==> config.mk <==
export PLATFORM = asap7
export DESIGN_NAME = inst_loop_sequencer
export DESIGN_NICKNAME = d
export VERILOG_FILES = /design/src/rtl/inst_seq_pkg.sv /design/src/rtl/inst_mem_regfile.sv /design/src/rtl/inst_loop_sequencer.sv
export SDC_FILE = /design/constraint.sdc
export NUM_CORES = 2
export LEC_CHECK = 0
export BUFFER_PORTS_ARGS = -buffer_cell BUFx2_ASAP7_75t_R
export CAP_MARGIN = 20
export CELL_PAD_IN_SITES_DETAIL_PLACEMENT = 0
export CELL_PAD_IN_SITES_GLOBAL_PLACEMENT = 1
export CORE_MARGIN = 1
export CORE_UTILIZATION = 25
export CORNER = WC
export CTS_BUF_LIST = BUFx4_ASAP7_75t_R BUFx8_ASAP7_75t_R BUFx16f_ASAP7_75t_R
export DETAILED_ROUTE_END_ITERATION = 6
export PLACE_DENSITY_LB_ADDON = 0.1
export SYNTH_ARGS = -nofsm -noshare
export SYNTH_HDL_FRONTEND = slang
export SYNTH_HIERARCHICAL = 1
export SYNTH_MINIMUM_KEEP_SIZE = 0
export SYNTH_SLANG_ARGS = --single-unit
==> constraint.sdc <==
# times in ps, capacitances in fF
create_clock -name clk_i -period 970 [get_ports clk_i]
set_input_delay 194 -clock clk_i [delete_from_list [all_inputs] [get_ports clk_i]]
set_output_delay 194 -clock clk_i [all_outputs]
set_load 5 [all_outputs]
==> src/rtl/inst_seq_pkg.sv <==
// Shared types and default widths for the instruction loop sequencer.
package inst_seq_pkg;

   typedef enum logic {
      IDLE = 1'b0,
      RUN  = 1'b1
   } seq_state_e;

   localparam int unsigned DefInstWidth    = 32;
   localparam int unsigned DefNumInsts     = 64;
   localparam int unsigned DefLoopCntWidth = 16;

endpackage

==> src/rtl/inst_mem_regfile.sv <==
// Program store: synchronous write, combinational read, no reset on contents.
module inst_mem_regfile #(
   parameter int unsigned InstWidth = 32,
   parameter int unsigned NumInsts  = 64,
   parameter int unsigned AddrWidth = $clog2(NumInsts)
) (
   input  logic                 clk_i,
   input  logic                 wr_en_i,
   input  logic [AddrWidth-1:0] wr_addr_i,
   input  logic [InstWidth-1:0] wr_data_i,
   input  logic [AddrWidth-1:0] rd_addr_i,
   output logic [InstWidth-1:0] rd_data_o
);

   logic [InstWidth-1:0] mem_q [NumInsts];

   always_ff @(posedge clk_i) begin
      if (wr_en_i) begin
         mem_q[wr_addr_i] <= wr_data_i;
      end
   end

   assign rd_data_o = mem_q[rd_addr_i];

endmodule

==> src/rtl/inst_loop_sequencer.sv <==
// Fetches instructions from a local program store and streams them to the
// decoder, with one hardware loop region of programmable iteration count.
module inst_loop_sequencer
   import inst_seq_pkg::*;
#(
   parameter int unsigned InstWidth    = DefInstWidth,
   parameter int unsigned NumInsts     = DefNumInsts,
   parameter int unsigned AddrWidth    = $clog2(NumInsts),
   parameter int unsigned LoopCntWidth = DefLoopCntWidth
) (
   input  logic                    clk_i,
   input  logic                    rst_ni,
   input  logic                    start_i,
   input  logic                    clr_i,
   input  logic                    inst_wr_en_i,
   input  logic [AddrWidth-1:0]    inst_wr_addr_i,
   input  logic [InstWidth-1:0]    inst_wr_data_i,
   input  logic [AddrWidth-1:0]    cfg_last_addr_i,
   input  logic                    cfg_loop_en_i,
   input  logic [AddrWidth-1:0]    cfg_loop_start_i,
   input  logic [AddrWidth-1:0]    cfg_loop_end_i,
   input  logic [LoopCntWidth-1:0] cfg_loop_count_i,
   output logic [InstWidth-1:0]    inst_o,
   output logic                    inst_valid_o,
   input  logic                    inst_ready_i,
   output logic [AddrWidth-1:0]    pc_o,
   output logic [LoopCntWidth-1:0] loop_iter_o,
   output logic                    busy_o,
   output logic                    done_o
);

   seq_state_e              state_q, state_d;
   logic [AddrWidth-1:0]    pc_q, pc_d;
   logic [LoopCntWidth-1:0] iter_q, iter_d;
   logic                    done_q, done_d;
   logic                    cfg_load;

   logic [AddrWidth-1:0]    last_addr_q, loop_start_q, loop_end_q;
   logic                    loop_en_q;
   logic [LoopCntWidth-1:0] loop_count_q;

   logic                    mem_wr_en;
   logic                    handshake;
   logic [LoopCntWidth:0]   iter_inc;
   logic [LoopCntWidth:0]   count_eff;
   logic                    loop_back;

   assign mem_wr_en = inst_wr_en_i & (state_q == IDLE);

   inst_mem_regfile #(
      .InstWidth (InstWidth),
      .NumInsts  (NumInsts),
      .AddrWidth (AddrWidth)
   ) u_mem (
      .clk_i     (clk_i),
      .wr_en_i   (mem_wr_en),
      .wr_addr_i (inst_wr_addr_i),
      .wr_data_i (inst_wr_data_i),
      .rd_addr_i (pc_q),
      .rd_data_o (inst_o)
   );

   // Counts of 0 and 1 both mean a single body pass; compare one bit wider to avoid overflow.
   assign iter_inc  = {1'b0, iter_q} + {{LoopCntWidth{1'b0}}, 1'b1};
   assign count_eff = (loop_count_q == '0) ? {{LoopCntWidth{1'b0}}, 1'b1}
                                           : {1'b0, loop_count_q};
   assign loop_back = loop_en_q & (pc_q == loop_end_q) & (iter_inc < count_eff);
   assign handshake = (state_q == RUN) & inst_ready_i;

   always_comb begin
      state_d  = state_q;
      pc_d     = pc_q;
      iter_d   = iter_q;
      done_d   = 1'b0;
      cfg_load = 1'b0;
      if (clr_i) begin
         state_d = IDLE;
         pc_d    = '0;
         iter_d  = '0;
      end else if (state_q == IDLE) begin
         if (start_i) begin
            state_d  = RUN;
            pc_d     = '0;
            iter_d   = '0;
            cfg_load = 1'b1;
         end
      end else if (handshake) begin
         // Loop-back wins over completion when the loop ends on the last address.
         if (loop_back) begin
            pc_d   = loop_start_q;
            iter_d = iter_inc[LoopCntWidth-1:0];
         end else if (pc_q == last_addr_q) begin
            state_d = IDLE;
            pc_d    = '0;
            iter_d  = '0;
            done_d  = 1'b1;
         end else begin
            pc_d = pc_q + AddrWidth'(1);
            if (pc_q == loop_end_q) begin
               iter_d = '0;
            end
         end
      end
   end

   always_ff @(posedge clk_i or negedge rst_ni) begin
      if (!rst_ni) begin
         state_q <= IDLE;
         pc_q    <= '0;
         iter_q  <= '0;
         done_q  <= 1'b0;
      end else begin
         state_q <= state_d;
         pc_q    <= pc_d;
         iter_q  <= iter_d;
         done_q  <= done_d;
      end
   end

   // Configuration is captured at start so changes during a run are invisible.
   always_ff @(posedge clk_i or negedge rst_ni) begin
      if (!rst_ni) begin
         last_addr_q  <= '0;
         loop_en_q    <= 1'b0;
         loop_start_q <= '0;
         loop_end_q   <= '0;
         loop_count_q <= '0;
      end else if (cfg_load) begin
         last_addr_q  <= cfg_last_addr_i;
         loop_en_q    <= cfg_loop_en_i;
         loop_start_q <= cfg_loop_start_i;
         loop_end_q   <= cfg_loop_end_i;
         loop_count_q <= cfg_loop_count_i;
      end
   end

   assign inst_valid_o = (state_q == RUN);
   assign busy_o       = (state_q == RUN);
   assign pc_o         = pc_q;
   assign loop_iter_o  = iter_q;
   assign done_o       = done_q;

endmodule

==> impl_metrics.json <==
{
  "outcome": "finished with violations",
  "synthXorXnorAreaFrac_pct": 0.329,
  "post-place-cells": 11700,
  "global_route.usage.m3_pct": 20.4,
  "detailedPlacementHpwl_um": 33300,
  "dpl-instance-area_um2": 1420,
  "timing.critical_path.buf_inv": 5,
  "cpPeakStageDelay_ps": 122,
  "cp_data_arrival_time_ps": 859,
  "yosys_register_bits": 2107,
  "commonest_non_fill_non_tap_cells_in_the_layout": "AO21x1_ASAP7_75t_R, NOR2x1_ASAP7_75t_R, DFFHQNx1_ASAP7_75t_R, OA211x2_ASAP7_75t_R, NAND2x1_ASAP7_75t_R",
  "worst_r2r_startpoint": "loop_iter_o[2]",
  "finalCritPeriodShare_pct": 109,
  "end_kind": "output port",
  "syn_area_per_cell_um2": 0.127,
  "setup-violations-final": 32,
  "synth_cell_type_count": 48,
  "timing.rr.end": "pc_o[0]",
  "grt_first_pass_wirelength_um": 68700,
  "critical-path-top-delay-family": "compound AO/OA/AOI/OAI gates",
  "dieHeight_um": 77.2,
  "total_count_of_hold_check_failures_in_the_final_report": 0,
  "overall_power_consumption_mw": 5.90,
  "synth_flop_cell": "DFFHQNx1_ASAP7_75t_R",
  "portBuffers": 135,
  "synth_simple_gate_area_share_pct": 22.8,
  "min_path_type": "in2reg",
  "num_io_pins": 136,
  "clkLatencyLatePin_ps": 162,
  "busiest_layer": "M2",
  "power.share.clock_pct": 29.9,
  "worst_setup_hold_path_clk_slew_ps": 21,
  "crit_required_ps": 776,
  "netlist_area_um2": 1410,
  "maximum_level_of_the_cts_h_tree": 4,
  "tritoncts": "done",
  "worst-path-stages": 10,
  "max_slew.worst_pin.slew_ps": 308,
  "netSwitchingPower_mw": 1.58,
  "post-route-worst-setup-slack_ps": -83.4,
  "maxCapViolCount": 0,
  "timing.fmax_mhz": 949,
  "power-per-cell-area_nw_per_um2": 3890,
  "comb_power_share_pct": 20.3,
  "final.fill_count": 25000,
  "grt.total_usage_pct": 10.1,
  "use_m2_pct": 25.4,
  "seqCellArea_um2": 620,
  "synth-async-reset-ratio_pct": 2.80,
  "final_net_count": 11100,
  "synth_compound_area_share_pct": 24.9,
  "gp_routability_congestion": 0.562,
  "critical_path.cell_chain": "INVx4 -> INVx4 -> BUFx12f -> BUFx12f -> OA211x2 -> AOI211x1 -> OR4x1 -> AO33x2 -> OA21x2 -> BUFx6f",
  "timing.critical_path.to": "inst_o[29]",
  "fraction_of_the_mapped_netlist_area_in_adder_cells_pct": 0.0278,
  "drt-vias-per-instance": 8.47,
  "wl_per_cell_um": 4.41,
  "grt.m4_usage_pct": 1.90,
  "worstSetupPathType": "reg2out",
  "drc": 0,
  "switching_share_of_power_pct": 26.8,
  "drive_above_1_share_pct": 22.2,
  "first_pass_iteration_count_of_the_detailed_router": 6,
  "grt_max_degree": 59,
  "grt_remaining_overflow": 0,
  "coreArea_um2": 5640,
  "post_route_design_area_um2": 1520,
  "stdcell_count": 12100,
  "final-max-slew-violation-count": 0,
  "multiInputGateArea_um2": 681,
  "sequentialPowerShare_pct": 49.8,
  "cts_inserted_buffers": 145,
  "peakVddDrop_mv": 1.50,
  "via_count": 102000,
  "mostFrequentLayoutCell": "AO21x1_ASAP7_75t_R",
  "critPathLaunchType": "flip-flop",
  "dp_slack_ps": 1.97,
  "slew_headroom_pct": 3.81,
  "cellInternalPower_mw": 4.30,
  "yosys_warnings": 33,
  "r2r.worst_path.cells": 11,
  "rsz_0062_raised_after_global_routing": "true",
  "syn_inst_count": 11100,
  "clock_tree.root_cell": "BUFx16f_ASAP7_75t_R",
  "post_detailed_route_count_of_antenna_violating_nets": 0,
  "timing.clock.skew_ps": 18.7,
  "r2r_slack_ps": 143,
  "chipWidth_um": 77.2,
  "drt-initial-drc-count": 2123,
  "cts_num_sinks": 2107,
  "failed_checks": "negative setup slack",
  "initial_utilization_pct": 25.1,
  "clock_path_buffers": 4,
  "synth_comb_area_leader": "compound AO/OA/AOI/OAI gates",
  "diodes": 0,
  "fin_crit_ps": 1053,
  "die_area_um2": 5960,
  "cp_startpoint": "pc_o[1]",
  "first_global_vias": 85200,
  "critical_path_fanout_max": 47,
  "routed_wirelength_um": 53300,
  "crit_slowest_cell": "OA211x2_ASAP7_75t_R",
  "p_leak_nw": 18900,
  "area_delta_synth_final_pct": 7.29,
  "fp-row-count": 278,
  "synth_sequential_area_ratio_pct": 43.8
}
[kinds of logic (layout without fill, tap and decap cells)]
kind of cell / after synthesis / count (layout)
XOR/XNOR: 29 / 29
AO/OA/AOI/OAI: 3500 / 3500
adder cells (fa/ha/maj): 3 / 3
AND/OR/NAND/NOR: 3643 / 3645
other: 1 / 59
flip-flops: 2107 / 2107
buffers and inverters: 1827 / 1755
[timing repair]
action / CTS / global route
setup endpoints to repair: 32 / 32
hold buffers: 0 / 0
setup buffers: 52 / 40
pin swaps: 56 / 50
gates resized for setup: 388 / 120
cloned: 17 / 22
[power groups by stage]
stage          sequential, mW  clock (mW)  combinational [mW]
2_1_floorplan            2.96           0                1.02
3_3_place_gp             2.99           0                1.15
3_5_place_dp             2.99           0                1.15
4_1_cts                  2.93        1.79                1.18
5_1_grt                  2.96        1.86                1.26
6_report                 2.93        1.77                1.20
[per-stage QoR]
stage / util, % / setup TNS (ps) / hold slack [ps]
after floorplan: - / 0 / 99.1
after global placement: 25.2 / 0 / 102
after detailed placement: 25.2 / 0 / 103
after CTS: 26.7 / -2051 / 17.6
after global routing: 26.9 / -2340 / 38.9
final: 26.9 / -1137 / 62.4
[how the worst min path moves through the flow]
stage / to / from / slack [ps] / depth (start not counted)
2_1_floorplan: loop_start_q[1] / loop_start_q[1] / 99 / 2
3_3_place_gp: loop_start_q[1] / loop_start_q[1] / 102 / 2
3_5_place_dp: loop_start_q[1] / loop_start_q[1] / 103 / 2
4_1_cts: loop_count_q[4] / cfg_loop_count_i[4] / 18 / 2
5_1_grt: loop_count_q[4] / cfg_loop_count_i[4] / 39 / 2
6_report: loop_start_q[0] / cfg_loop_start_i[0] / 62 / 2
[worst reg2reg max path: cells and delay by family, from the launching register on]
kind	cells	stage delay, ps
simple gates	4	317
buf+inv	3	181
flops	1	138
compound gates	4	158
[routing by layer]
metal  wire length (µm)  part of all wire [%]
M7                    0                     0
M6                   45                 0.085
M5                  715                   1.3
M4                 3090                   5.8
M3                25300                    48
M2                24100                    45
[synthesized netlist by cell type, types with 22 or more instances]
cell type / n / area [µm²]
OAI21x1_ASAP7_75t_R: 46 / 5.37
NOR2x1_ASAP7_75t_R: 2104 / 184
BUFx2_ASAP7_75t_R: 1002 / 73.0
AO33x2_ASAP7_75t_R: 47 / 6.85
DFFHQNx1_ASAP7_75t_R: 2048 / 597
DFFASRHQNx1_ASAP7_75t_R: 59 / 22.4
AO221x1_ASAP7_75t_R: 23 / 3.35
AO21x1_ASAP7_75t_R: 2264 / 198
AND2x2_ASAP7_75t_R: 205 / 17.9
OA211x2_ASAP7_75t_R: 835 / 97.4
NAND2x1_ASAP7_75t_R: 840 / 73.5
AOI211x1_ASAP7_75t_R: 112 / 19.6
AND4x1_ASAP7_75t_R: 25 / 2.55
OR5x1_ASAP7_75t_R: 22 / 2.57
AND3x1_ASAP7_75t_R: 47 / 4.11
INVx1_ASAP7_75t_R: 728 / 31.8
OA21x2_ASAP7_75t_R: 92 / 9.39
OR3x1_ASAP7_75t_R: 51 / 4.46
OR4x1_ASAP7_75t_R: 181 / 18.5
BUFx3_ASAP7_75t_R: 75 / 6.56
OR2x2_ASAP7_75t_R: 159 / 13.9
[area by class of cell]
| type | count | share of cell area, % |
|---|---|---|
| tie cells | 59 | 0.170 |
| repair buffers | 768 | 5.99 |
| inverters | 730 | 2.17 |
| well taps | 976 | 1.88 |
| clock inverters | 59 | 0.384 |
| repair inverters | 2 | 0.0240 |
| clock buffers | 196 | 3.63 |
| multi-input cells | 7177 | 44.9 |
| flip-flops and latches | 2107 | 40.9 |
[state kept, by name, summed over array words and instances, names as in the netlist]
name / cells
busy_o: 1
done_o: 1
last_addr_q: 6
loop_count_q: 16
loop_en_q: 1
loop_end_q: 6
loop_iter_o: 16
loop_start_q: 6
pc_o: 6
u_mem/mem_q: 2048
No activity file was read; power rests on OpenSTA's default activity.
